**src/rtl/ice_rst_pkg.sv**
```systemverilog
// Shared reset-sequencing types and defaults.
// Other reset-aware blocks reuse the timing constants.
package ice_rst_pkg;

  typedef enum logic [1:0] {
    ST_HOLD = 2'b00,
    ST_GAP  = 2'b01,
    ST_DONE = 2'b10
  } state_t;

  localparam int DEF_NUM_STAGES  = 3;
  localparam int DEF_HOLD_CYCLES = 16;
  localparam int DEF_GAP_CYCLES  = 4;
  localparam int DEF_CNT_W       = 8;

endpackage

```
**src/rtl/rst_seq_if.sv**
```systemverilog
// Control/status bundle of the reset sequencer.
// master = requester side, slave = sequencer side.
interface rst_seq_if #(
  parameter int NUM_STAGES = 3
);

  logic                  soft_req;
  logic                  hold;
  logic [NUM_STAGES-1:0] rst_out_n;
  logic                  seq_done;
  logic                  busy;
  logic                  soft_ack;

  modport master (
    output soft_req, hold,
    input  rst_out_n, seq_done, busy, soft_ack
  );

  modport slave (
    input  soft_req, hold,
    output rst_out_n, seq_done, busy, soft_ack
  );

endinterface

```
**src/rtl/rst_seq.sv**
```systemverilog
// Ordered release of active-low reset domains.
// Hold period, then one domain per gap; soft restart.
module rst_seq
  import ice_rst_pkg::*;
#(
  parameter int NUM_STAGES  = DEF_NUM_STAGES,
  parameter int HOLD_CYCLES = DEF_HOLD_CYCLES,
  parameter int GAP_CYCLES  = DEF_GAP_CYCLES,
  parameter int CNT_W       = DEF_CNT_W
) (
  input  logic     clk,
  input  logic     reset_n,
  rst_seq_if.slave bus
);

  localparam logic [CNT_W-1:0] HOLD_LAST =
    CNT_W'(HOLD_CYCLES - 1);
  localparam logic [CNT_W-1:0] GAP_LAST =
    CNT_W'(GAP_CYCLES - 1);
  localparam logic [3:0] IDX_LAST =
    4'(NUM_STAGES - 1);
  localparam logic [NUM_STAGES-1:0] ONE =
    NUM_STAGES'(1);

  state_t                state_q, state_d;
  logic [CNT_W-1:0]      cnt_q, cnt_d;
  logic [3:0]            idx_q, idx_d;
  logic [NUM_STAGES-1:0] rst_q, rst_d;
  logic                  done_q, done_d;
  logic                  busy_q, busy_d;
  logic                  ack_q, ack_d;

  // State and output registers with synchronous reset
  always_ff @(posedge clk) begin
    if (!reset_n) begin
      state_q <= ST_HOLD;
      cnt_q   <= '0;
      idx_q   <= '0;
      rst_q   <= '0;
      done_q  <= 1'b0;
      busy_q  <= 1'b1;
      ack_q   <= 1'b0;
    end else begin
      state_q <= state_d;
      cnt_q   <= cnt_d;
      idx_q   <= idx_d;
      rst_q   <= rst_d;
      done_q  <= done_d;
      busy_q  <= busy_d;
      ack_q   <= ack_d;
    end
  end

  // Next state: soft_req restarts from any state
  always_comb begin
    state_d = state_q;
    cnt_d   = cnt_q;
    idx_d   = idx_q;
    rst_d   = rst_q;
    done_d  = done_q;
    busy_d  = busy_q;
    ack_d   = bus.soft_req;
    if (bus.soft_req) begin
      state_d = ST_HOLD;
      cnt_d   = '0;
      idx_d   = '0;
      rst_d   = '0;
      done_d  = 1'b0;
      busy_d  = 1'b1;
    end else begin
      unique case (state_q)
        ST_HOLD: begin
          if (bus.hold) begin
            cnt_d = '0;
          end else if (cnt_q == HOLD_LAST) begin
            cnt_d = '0;
            idx_d = 4'd1;
            rst_d = rst_q | ONE;
            if (NUM_STAGES == 1) begin
              state_d = ST_DONE;
              done_d  = 1'b1;
              busy_d  = 1'b0;
            end else begin
              state_d = ST_GAP;
            end
          end else begin
            cnt_d = cnt_q + CNT_W'(1);
          end
        end
        ST_GAP: begin
          if (cnt_q == GAP_LAST) begin
            cnt_d = '0;
            idx_d = idx_q + 4'd1;
            rst_d = rst_q | (ONE << idx_q);
            if (idx_q == IDX_LAST) begin
              state_d = ST_DONE;
              done_d  = 1'b1;
              busy_d  = 1'b0;
            end
          end else begin
            cnt_d = cnt_q + CNT_W'(1);
          end
        end
        ST_DONE: begin
          state_d = ST_DONE;
        end
        default: begin
          state_d = ST_HOLD;
        end
      endcase
    end
  end

  assign bus.rst_out_n = rst_q;
  assign bus.seq_done  = done_q;
  assign bus.busy      = busy_q;
  assign bus.soft_ack  = ack_q;

endmodule
```
**src/flat_wrapper.sv**
```systemverilog
// flat-port wrapper written by rule: the top's interface ports become plain ports
module rst_seq_flat import ice_rst_pkg::*;
#(
  parameter int NUM_STAGES  = DEF_NUM_STAGES,
  parameter int HOLD_CYCLES = DEF_HOLD_CYCLES,
  parameter int GAP_CYCLES  = DEF_GAP_CYCLES,
  parameter int CNT_W       = DEF_CNT_W
)
  (clk, reset_n, bus_soft_req, bus_hold, bus_rst_out_n, bus_seq_done, bus_busy, bus_soft_ack);
  rst_seq_if #(.NUM_STAGES(NUM_STAGES)) bus_i ();
  input  logic clk;
  input  logic reset_n;
  input wire logic [$bits(bus_i.soft_req)-1:0] bus_soft_req;
  input wire logic [$bits(bus_i.hold)-1:0] bus_hold;
  output wire logic [$bits(bus_i.rst_out_n)-1:0] bus_rst_out_n;
  output wire logic [$bits(bus_i.seq_done)-1:0] bus_seq_done;
  output wire logic [$bits(bus_i.busy)-1:0] bus_busy;
  output wire logic [$bits(bus_i.soft_ack)-1:0] bus_soft_ack;
  assign bus_i.soft_req = bus_soft_req;
  assign bus_i.hold = bus_hold;
  assign bus_rst_out_n = bus_i.rst_out_n;
  assign bus_seq_done = bus_i.seq_done;
  assign bus_busy = bus_i.busy;
  assign bus_soft_ack = bus_i.soft_ack;
  rst_seq #(.NUM_STAGES(NUM_STAGES), .HOLD_CYCLES(HOLD_CYCLES), .GAP_CYCLES(GAP_CYCLES), .CNT_W(CNT_W)) u_core (.clk(clk), .reset_n(reset_n), .bus(bus_i));
endmodule
```
**config.mk**
```make
export PLATFORM = asap7
export DESIGN_NAME = rst_seq_flat
export DESIGN_NICKNAME = d
export VERILOG_FILES = /design/src/rtl/ice_rst_pkg.sv /design/src/rtl/rst_seq_if.sv /design/src/rtl/rst_seq.sv /design/src/flat_wrapper.sv
export SDC_FILE = /design/constraint.sdc
export NUM_CORES = 1
export LEC_CHECK = 0
export BUFFER_PORTS_ARGS = -buffer_cell BUFx3_ASAP7_75t_R
export CAP_MARGIN = 20
export CORE_MARGIN = 1
export CORE_UTILIZATION = 60
export CORNER = TC
export DETAILED_ROUTE_END_ITERATION = 6
export GPL_TIMING_DRIVEN = 0
export PLACE_DENSITY = 0.88
export SLEW_MARGIN = 0
export SYNTH_ARGS = -nofsm -noshare
export SYNTH_HDL_FRONTEND = slang
export SYNTH_SLANG_ARGS = --single-unit
```
**constraint.sdc**
```tcl
# times in ps, capacitances in fF
create_clock -name clk -period 394 [get_ports clk]
set_clock_uncertainty 15 [all_clocks]
set_input_delay 78.8 -clock clk [delete_from_list [all_inputs] [get_ports clk]]
set_output_delay 78.8 -clock clk [all_outputs]
set_load 1 [all_outputs]
```
# [Word level (Yosys, flattened, before mapping)]
# Cells that the tools add are included.
[word_totals] register_bits=20 latch_bits=0 ram_bits=0 rom_bits=0 inputBits=4 output_inout_bits=6 word_cells=47 mem_count=0
[op_classes] n_addsub=2 n_mul=0 n_div=0 magnitude_cmp=0 n_eq_ne=9 shift=1 muxes=17 n_bitwise=3 n_reduce_logical=7
[ops] operator="8-bit two-way mux" n=3
[ops] operator="8-bit case mux with 2 select lines" n=1
[ops] operator="4-bit two-way mux" n=3
[ops] operator="8-bit by 1-bit adder with 8-bit output (second input constant)" n=1
[ops] operator="8-bit by 2-bit equality test with 1-bit output (second input constant)" n=1
[ops] operator="8-bit by 4-bit equality test with 1-bit output (second input constant)" n=1
[ops] operator="2-bit two-way mux" n=4
[ops] operator="4-bit case mux with 2 select lines" n=1
[ops] operator="4-bit AND reduction" n=2
[ops] operator="3-bit two-way mux" n=2
[ops] operator="2-bit by 1-bit != test with 1-bit output (second input constant)" n=3
[ops] operator="2-bit case mux with 3 select lines" n=1
[ops] operator="3-bit case mux with 2 select lines" n=1
[ops] operator="3-bit AND reduction" n=2
[ops] operator="4-bit by 1-bit adder with 4-bit output (second input constant)" n=1
[ops] operator="4-bit by 2-bit equality test with 1-bit output (second input constant)" n=1
[ops] operator="1-bit by 4-bit left shift with 3-bit output (first input constant)" n=1
[ops] operator="3-bit bitwise OR" n=1
[ops] operator="2-bit by 1-bit equality test with 1-bit output (second input constant)" n=1
[ops] operator="2-bit equality test (second input constant)" n=1
[ops] operator="2-bit zero test" n=1
[ops] operator="2-bit != test (second input constant)" n=1
[ops] operator="1-bit NOT" n=2
[ops] operator="2-bit nonzero test" n=1
[ops] operator="other kinds (2)" n=2

# [Depth between registers and ports, before layout]
# Gate-level depths: netlist (run 1).
[logic_depth] ltp_word=4 ltp_mapped=6 depth_no_buf=4

# [Worst setup path before layout (run 1)]
# OpenSTA, ideal clock, no wires.
[synth_path] kind="register -> register" startpoint="register u_core.cnt_q[5]" endpoint="register u_core.idx_q[2]" setup_time_ps=20.3 arrival_ps=219.6 required_ps=358.7 slack_ps=139.1 stages_incl_launch_ff=5 n_path_buf=0 cell_sequence="DFFHQNx1 -> AND4x2 -> AND5x2 -> AND4x2 -> AO221x2"
[synth_via] elab_chain_cells=3 elab_cells_between_ends=5 classes_between="eq/ne (4); reduce/logical (1)"
[synth_lines] item="from (decl)" line="rst_seq.sv:26" source="logic [CNT_W-1:0] cnt_q, cnt_d;"
[synth_lines] item="from (signal assigned)" line="rst_seq.sv:45" source="cnt_q <= cnt_d;"
[synth_lines] item="8-bit by 2-bit equality test with 1-bit output or 8-bit by 4-bit equality test with 1-bit output (tied branches)" line="rst_seq.sv:91, rst_seq.sv:75"
[synth_lines] item="2-bit by 1-bit != test with 1-bit output (no line)"
[synth_lines] item="4-bit AND reduction (no line) (*)"
[synth_lines] item="to (signal assigned)" line="rst_seq.sv:46" source="idx_q <= idx_d;"
[synth_lines] item="to (decl)" line="rst_seq.sv:27" source="logic [3:0] idx_q, idx_d;"
# Mark *: on every way between the ends. The rest lies on a longest branch, timed or not.
# A chain may end at the register's enable or synchronous reset.

# [Final worst setup path (run 1)]
# Ends and elaborated chain as after synthesis.

==> results.py, run 1 <==
metrics = {
    "synthesis": {
        "ys_seq_area_frac": 0.4040,
        "yosysTopAreaCell": "DFFHQNx1",
        "synthDistinctLibCells": 27,
        "avgSynthCellArea_um2": 0.1324,
        "ys_ff_latch": 20,
        "yosysWarnings": 1,
        "syn_inst": 109,
        "synth.top_cells.by_area": "DFFHQNx1 40%, AND2x2 5.5%, AND3x1 5.5%",
        "syn_nets": 113,
        "synth_top_area_frac": 0.4040,
        "synth_area_um2": 14.43,
    },
    "global_route": {
        "grt_use_total": 0.05718,
        "grt_first_pass_wirelength_um": 370,
        "overflow": 0,
        "grt_pass1_vias": 923,
        "grt_max_degree": 12,
    },
    "run_status": {
        "status": "finished clean",
    },
    "layout": {
        "diodes": 0,
        "layout.nets": 127,
        "drive_gt1_frac": 0.3443,
        "fin_cells": 156,
        "fin_util": 0.7418,
        "area_growth_pct": 14.65,
        "finish.instance_area_um2": 16.55,
        "final_common_cell": "DFFHQNx1",
        "final_cell_mix": "20 x DFFHQNx1, 17 x INVx1, 9 x AND3x1, 9 x AND2x2, 9 x BUFx3",
    },
    "setup_path": {
        "start_kind": "flop",
        "required_ps": 415,
        "critPathCapture": "u_core.idx_q[2]",
        "rrSetupSlack_ps": 128,
        "worstRegToRegCells": 4,
        "reg2reg_to": "u_core.idx_q[2]",
        "path_class": "reg2reg",
        "arrival_ps": 287,
        "end_kind": "flop",
        "crit_start": "u_core.cnt_q[5]",
        "path_max_fanout": 9,
        "r2r-start": "u_core.cnt_q[5]",
    },
    "timing": {
        "fin_crit_ps": 266.3,
        "report.final.setup_viol": 0,
        "fin_crit_sh": 0.6760,
        "hold_viol_final": 0,
        "timing.fmax_ghz": 3.754,
        "slew_violations": 0,
        "rsz0062_at_grt": "no",
        "max_slew_margin": 0.8032,
        "layout_setup_ws_ps": 127.7,
        "fin_setup_tns_ps": 0,
        "finalHoldWorstSlack_ps": 31.79,
        "worst-slew-pin-transition_ps": 62.96,
    },
    "drt": {
        "vias_per_cell": 6.346,
        "antenna_left": 0,
        "routed-wl-m4_um": 14,
        "wl_m3_um": 100,
        "wirelength_um": 212,
        "drtIter0Drc": 40,
        "drc_errors": 0,
        "drt-pass1-iter-count": 2,
        "via_count": 990,
        "wl_per_cell_um": 1.359,
        "wl_m2_um": 92,
    },
    "floorplanning": {
        "initial_core_util": 0.6471,
        "die_x_um": 6.904,
        "dieArea_um2": 47.67,
        "coreArea_um2": 22.31,
        "io_pins": 10,
        "num_rows": 17,
        "die_y_um": 6.904,
    },
    "power": {
        "leakagePower_nw": 15.39,
        "total_power_mw": 0.09565,
        "ir_drop_mv": 2.451,
        "power_density_nw_per_um2": 5780,
    },
    "placement": {
        "hpwl_um": 164.6,
        "place_area_um2": 16.21,
        "globalplace.congestion": 0.4740,
        "placedCellCount": 152,
        "portBuffers": 9,
        "dpl_worst_slack_ps": 129.7,
    },
    "clocking": {
        "numCtsBuffers": 3,
        "cts_tree": "done",
        "clk_path_buf_depth": 2,
        "postCtsSetupRepairBufs": 0,
        "root_buffer": "BUFx2",
        "clock_latency_ps": 47,
        "cts_hold_buf": 0,
        "cts_sinks": 20,
        "clk_pin_slew_ps": 34,
        "post_cts_resize_count": 0,
        "cts-htree-levels": 1,
    },
    "worst_hold_path": {
        "worstHoldPathType": "in2reg",
    },
    "job": {
        "maxCapViolCount": 0,
    },
}
-- cell families (layout without fill, tap and decap cells) --
group	Yosys count	count (layout)	synth area share
buf+inv	20	33	0.06667
compound gates	19	19	0.1525
xor+xnor	4	4	0.04444
flops	20	20	0.4040
simple gates	46	46	0.3323
-- synth_stat cells, drive strengths merged --
library cell,n
DFFHQN,20
INV,17
AND2,9
AND3,9
NOR2,8
AND4,7
AO21,6
AND5,3
AOI21,3
BUF,3
OA21,3
OR3,3
XOR2,3
AO221,2
NOR3,2
OAI21,2
OR4,2
AO33,1
AOI211,1
NAND2,1
NAND3,1
OAI22,1
OR5,1
XNOR2,1
-- flip-flops by register name, indices dropped and copies added, names as in the netlist --
signal / flops
u_core.cnt_q: 8
u_core.bus.soft_ack: 1
u_core.bus.busy: 1
u_core.bus.seq_done: 1
u_core.bus.rst_out_n: 3
u_core.idx_q: 4
u_core.state_q: 2
-- worst max-delay path, cell delays in order (launching register included) --
cell and delay (ps):
DFFHQNx1 70, AND4x2 46, AND5x2 60, AND4x2 41, AO221x2 22
-- report_power, final --
group / total [mW] / switching [mW] / internal, mW
clock network: 0.0309 / 0.0184 / 0.0125
registers: 0.0601 / 0.000284 / 0.0598
logic: 0.00463 / 0.00250 / 0.00212
-- worst min-delay path by stage --
stage	start	endpoint	slack [ps]	cells after the start
after floorplan	u_core.bus.rst_out_n[0]	u_core.bus.rst_out_n[0]	36	1
after global routing	bus_soft_req	u_core.bus.soft_ack	29	2
after global placement	u_core.bus.rst_out_n[0]	u_core.bus.rst_out_n[0]	37	1
after CTS	bus_soft_req	u_core.bus.soft_ack	32	2
after detailed placement	u_core.bus.rst_out_n[0]	u_core.bus.rst_out_n[0]	38	1
final	bus_soft_req	u_core.bus.soft_ack	32	2
-- per-layer routing --
layer  vias up  track usage  part of all wire
M1         405            -                 -
M2         526       0.1346              0.43
M3          52       0.1066              0.47
M4           7      0.01801             0.066
M5           0      0.02014             0.019
M6           0            0                 0
M7           -            0                 0
-- cell type report --
class	instances	area (um2)
clock buffers	4	0.3353
fillers	115	5.759
repair buffers	9	0.7873
multi-input cells	69	7.640
well taps	34	0.9914
flip-flops and latches	20	5.832
inverters	17	0.7436
plain buffers	3	0.2187
Note: power is estimated with default switching activity, not from simulation.
==> run 2, diff against run 1 <==
Settings changed: ABC_AREA from default to 1, CORE_UTILIZATION 60 to 59, PLACE_DENSITY 0.88 to 0.86.
Clock period 394 ps to 250 ps, I/O delays scaled along.
==> results.py, run 2 <==
metrics = {
    "run_status": {
        "status": "finished clean",
    },
    "synthesis": {
        "ys_seq_area_frac": 0.3271,
        "synth_commonest_cells": "21 x INVx1, 20 x DFFHQNx1, 16 x NAND2x1",
        "ys_async_sr_fraction": 0,
        "syn_inst": 142,
        "synth_ff_type": "DFFHQNx1",
        "synth_top_area_frac": 0.3271,
        "synth.most_common_cell": "INVx1",
        "syn_nets": 146,
        "yosysWarnings": 1,
        "synthDistinctLibCells": 24,
        "ys_ff_latch": 20,
        "yosysTopAreaCell": "DFFHQNx1",
        "synth.top_cells.by_area": "DFFHQNx1 33%, AOI21x1 9.2%, NAND2x1 7.8%",
        "synth_area_um2": 17.83,
        "avgSynthCellArea_um2": 0.1256,
    },
    "setup_path": {
        "start_kind": "flop",
        "arrival_ps": 268,
        "path_max_fanout": 7,
        "path_class": "reg2reg",
        "required_ps": 271,
        "critPathSlowestCell": "DFFHQNx1",
        "cp_num_buf_inv": 3,
        "cpLargestDelayFamily": "simple AND/OR/NAND/NOR gates",
        "crit_top_cell": "NOR2x2",
        "path_cells": "NOR2x2, INVx2, NOR2x2, NAND2x2, BUFx3, AOI21x1, BUFx6f, AND4x1",
        "end_kind": "flop",
        "slowest_delay_ps": 68,
    },
    "power": {
        "p_comb_frac": 0.074,
        "p_switching_mw": 0.03649,
        "power.share.clock": 0.318,
        "power_density_nw_per_um2": 7132,
        "p_int_mw": 0.1190,
        "ir_drop_mv": 5.121,
        "sw_frac_of_total": 0.2347,
        "leakagePower_nw": 21.57,
        "seq_power_share": 0.608,
        "total_power_mw": 0.1555,
    },
    "layout": {
        "drive_gt1_frac": 0.3801,
        "largest_register_ff_count": 8,
        "diodes": 0,
        "final_cell_mix": "22 x BUFx3, 21 x INVx1, 19 x DFFHQNx1",
        "largest-register": "u_core.cnt_q",
        "area_growth_pct": 22.24,
        "layout.nets": 176,
        "final_common_cell": "BUFx3",
    },
    "drt": {
        "highest_layer": "M5",
        "drc_errors": 0,
        "wl_per_cell_um": 1.261,
        "via_count": 1181,
        "drtIter0Drc": 14,
        "wirelength_um": 266,
        "drt-pass1-iter-count": 2,
        "antenna_left": 0,
        "routed-wl-m4_um": 13,
        "wl_m3_um": 145,
        "wl_m2_um": 99,
        "vias_per_cell": 5.597,
    },
    "timing": {
        "finalHoldWorstSlack_ps": 15.76,
        "slew_violations": 0,
        "timing.fmax_ghz": 4.041,
        "fin_crit_sh": 0.9900,
        "report.final.setup_viol": 0,
        "hold_viol_final": 0,
        "fin_crit_ps": 247.5,
        "max_slew_margin": 0.7745,
        "rsz0062_at_grt": "yes",
        "worst-slew-pin-transition_ps": 72.15,
    },
    "floorplanning": {
        "die_x_um": 7.497,
        "initial_core_util": 0.6054,
        "coreArea_um2": 29.45,
        "num_rows": 20,
        "dieArea_um2": 56.21,
        "die_y_um": 7.497,
        "io_pins": 10,
    },
    "global_route": {
        "grt_first_pass_wirelength_um": 459,
        "grt_use_total": 0.06141,
        "overflow": 0,
        "grt_pass1_vias": 1157,
        "grt_max_degree": 12,
    },
    "clocking": {
        "root_buffer": "BUFx2",
        "cts_sinks": 20,
        "clock_latency_ps": 47,
        "cts-htree-levels": 1,
        "cts_tree": "done",
        "clk_path_buf_depth": 2,
        "clk_pin_slew_ps": 36,
        "numCtsBuffers": 3,
    },
    "job": {
        "maxCapViolCount": 0,
    },
    "worst_hold_path": {
        "worstHoldPathType": "in2reg",
    },
    "placement": {
        "hpwl_um": 206.7,
        "globalplace.congestion": 0.4648,
        "portBuffers": 9,
    },
}
==> run 2: cell count changes after synthesis, sizes merged, moves of 5 or more <==
cell   before  now
NAND3       1    8
NAND2       1   18
OAI21       2   11
INV        17   25
NOR2        8   16
AOI21       3   14
AND3        9    4
AND4        7    2
==> run 2: cell type report <==
cell class,count,area (um2)
fill,149,7.655
clock buffer,4,0.3353
multi-input combinational,95,10.80
sequential,20,5.847
inverter,25,1.210
timing repair buffer,25,2.216
buffer,2,0.2187
tap,40,1.166
==> run 2: timing repair <==
action                                  in CTS  in global routing
endpoints found under the setup margin      10                 10
pin swaps                                    1                 12
setup buffers                                6                  8
hold endpoints to repair                     1                  1
gates resized for setup                      1                  4
hold buffers                                 1                  1
==> run 2: metrics by stage <==
step	TNS, ps	util	cells	worst slack, ps	instance area (um2)
after CTS	-13.04	0.7040	202	-4.590	20.73
after global routing	-25.34	0.7401	211	-5.328	21.80
after detailed placement	-74.84	0.6718	191	-13.71	19.79
after global placement	-51.91	0.6718	191	-11.10	19.79
after floorplan	0	-	142	1.041	17.83
final	0	0.7401	211	2.506	21.80
==> run 2: power groups by stage <==
stage | Sequential [mW] | Combinational [mW] | Clock, mW
2_1_floorplan | 0.0989 | 0.00691 | 0
5_1_grt | 0.0946 | 0.0120 | 0.0518
4_1_cts | 0.0945 | 0.0101 | 0.0499
6_report | 0.0946 | 0.0115 | 0.0494
3_3_place_gp | 0.0989 | 0.00922 | 0
3_5_place_dp | 0.0989 | 0.00936 | 0
==> run 2: worst register-to-register path: stages (launching register included) <==
cell and delay (ps):
DFFHQNx1 68, NOR2x2 24, INVx2 14, NOR2x2 12, NAND2x2 13, BUFx3 23, AOI21x1 13, BUFx6f 24
AND4x1 30
==> run 2: final timing paths <==
kind	depth (start not counted)	end	slack, ps	startpoint
hold / removal	4	u_core.cnt_q[6]	16	bus_hold
setup / recovery	8	u_core.state_q[1]	3	u_core.cnt_q[1]
setup reg to reg	8	u_core.state_q[1]	3	u_core.cnt_q[1]
hold reg to reg	1	u_core.bus.rst_out_n[1]	37	u_core.bus.rst_out_n[1]
==> run 2: layer usage <==
metal  track usage  vias to the layer above
M7               0                        -
M5         0.02148                        0
M4         0.01450                       12
M1               -                      507
M2          0.1228                      624
M6               0                        0
M3          0.1370                       38
==> run 2: logic make-up after synthesis <==
logic type	count (synthesis)	synth area share
DFF	20	0.3271
buffers and inverters	27	0.08013
and+or+nand+nor	61	0.3606
AOI/OAI and AO/OA	30	0.1962
xor gates and xnor gates	4	0.03598
==> run 3, diff against run 2 <==
Settings changed: CORE_ASPECT_RATIO from default to 1.1.
==> results.py, run 3 (synthesis results as in run 2) <==
metrics = {
    "power": {
        "power_density_nw_per_um2": 7112,
        "seq_power_share": 0.614,
        "ir_drop_mv": 4.265,
        "power.share.clock": 0.316,
        "total_power_mw": 0.1540,
        "p_comb_frac": 0.070,
        "leakagePower_nw": 21.55,
        "p_switching_mw": 0.03559,
        "sw_frac_of_total": 0.2312,
        "p_int_mw": 0.1184,
    },
    "placement": {
        "portBuffers": 9,
        "place_area_um2": 19.84,
        "globalplace.congestion": 0.4768,
        "dpl_worst_slack_ps": -14.77,
        "hpwl_um": 213.8,
    },
    "drt": {
        "drc_errors": 0,
        "vias_per_cell": 5.569,
        "wl_m3_um": 156,
        "via_count": 1175,
        "routed-wl-m4_um": 7,
        "wl_per_cell_um": 1.308,
        "wl_m2_um": 102,
        "wirelength_um": 276,
        "antenna_left": 0,
        "drtIter0Drc": 2,
        "drt-pass1-iter-count": 2,
    },
    "floorplanning": {
        "die_x_um": 7.241,
        "io_pins": 10,
        "die_y_um": 7.765,
        "coreArea_um2": 29.39,
        "dieArea_um2": 56.23,
        "initial_core_util": 0.6066,
        "num_rows": 21,
    },
    "setup_path": {
        "r2r-start": "u_core.cnt_q[2]",
        "crit_start": "u_core.cnt_q[2]",
        "path_class": "reg2reg",
        "worstRegToRegCells": 6,
        "start_kind": "flop",
        "required_ps": 268,
        "arrival_ps": 265,
        "end_kind": "flop",
        "critPathCapture": "u_core.cnt_q[7]",
        "path_max_fanout": 3,
        "rrSetupSlack_ps": 3,
        "reg2reg_to": "u_core.cnt_q[7]",
    },
    "layout": {
        "final-seq-area_um2": 5.847,
        "final_cell_mix": "21 x INVx1, 20 x BUFx3, 19 x DFFHQNx1",
        "finish.instance_area_um2": 21.65,
        "layout.nets": 174,
        "fin_util": 0.7366,
        "multi_input_area_um2": 10.63,
        "largest_register_ff_count": 8,
        "drive_gt1_frac": 0.3550,
        "final_common_cell": "INVx1",
        "area_growth_pct": 21.43,
        "diodes": 0,
        "largest-register": "u_core.cnt_q",
        "fill_cells": 147,
    },
    "timing": {
        "fin_crit_ps": 246.9,
        "timing.fmax_ghz": 4.051,
        "worst-slew-pin-transition_ps": 66.98,
        "hold_viol_final": 0,
        "slew_violations": 0,
        "report.final.setup_viol": 0,
        "fin_crit_sh": 0.9874,
        "max_slew_margin": 0.7907,
        "layout_setup_ws_ps": 3.138,
        "rsz0062_at_grt": "yes",
    },
    "clocking": {
        "numCtsBuffers": 3,
        "cts_hold_buf": 0,
        "clk_pin_slew_ps": 35,
        "root_buffer": "BUFx2",
        "cts_tree": "done",
        "clock_latency_ps": 46,
        "cts-htree-levels": 1,
        "cts_sinks": 20,
        "clk_path_buf_depth": 2,
    },
    "job": {
        "maxCapViolCount": 0,
    },
    "global_route": {
        "grt_first_pass_wirelength_um": 483,
        "grt_use_total": 0.06715,
        "overflow": 0,
        "grt_max_degree": 12,
        "grt_pass1_vias": 1220,
    },
    "worst_hold_path": {
        "worstHoldPathType": "in2reg",
    },
    "run_status": {
        "status": "finished clean",
    },
}
run 3: changes by cell type in the layout (fill, tap and decap cells not counted):
cell	change
BUFx6f	+2
BUFx3	-2
NOR2x1	+1
NAND2x2	-2
NOR2x2	-1
NAND2x1	+2
BUFx2	-2
run 3: worst min-delay path by stage:
stage	from	end	slack [ps]	cells past startpoint
after floorplan	u_core.bus.rst_out_n[1]	u_core.bus.rst_out_n[1]	37	1
after global routing	reset_n	u_core.bus.soft_ack	0.05	2
after global placement	u_core.bus.rst_out_n[1]	u_core.bus.rst_out_n[1]	38	1
after CTS	reset_n	u_core.bus.soft_ack	1	2
after detailed placement	u_core.bus.rst_out_n[2]	u_core.bus.rst_out_n[2]	39	1
final	reset_n	u_core.bus.soft_ack	2	2
run 3: metrics by stage:
stage | cells | hold WS [ps] | TNS (ps)
floorplan | 142 | 36.93 | 0
global placement | 193 | 38.16 | -50.76
detailed placement | 193 | 39.36 | -79.48
CTS | 206 | 1.451 | 0
global route | 211 | 0.05412 | -16.59
finish | 211 | 2.170 | 0
run 3: timing repair:
item / CTS / global route
setup endpoints to repair: 10 / 10
pin swaps: 3 / 1
setup buffers: 9 / 5
resized for setup: 1 / 2
gates cloned: 0 / 0
run 3: area by class of cell:
cell class                 count  area share
sequential                    20      0.2700
buffer                         2     0.01010
timing repair buffer          23      0.1010
clock buffer                   4     0.01549
multi-input combinational     95      0.4909
inverter                      25     0.05589
tap                           42     0.05657
run 3: critical path: stages, from the launching register on:
cell,delay (ps)
DFFHQNx1,69
NOR2x1,27
NAND2x1,28
NOR2x1,22
NAND2x1,21
XNOR2x2,41
NOR2x2,10
run 3: power groups by stage:
stage / Sequential, mW / Clock, mW / Combinational (mW)
after floorplan: 0.0989 / 0 / 0.00691
after global placement: 0.0989 / 0 / 0.00917
after detailed placement: 0.0989 / 0 / 0.00934
after CTS: 0.0946 / 0.0497 / 0.0105
after global routing: 0.0945 / 0.0521 / 0.0112
final: 0.0946 / 0.0486 / 0.0108
run 3: routing by layer:
layer,track usage,share of wire
M4,0.01593,0.025
M5,0.02209,0.036
M7,0,0
M3,0.1525,0.57
M6,0,0
M2,0.1331,0.37
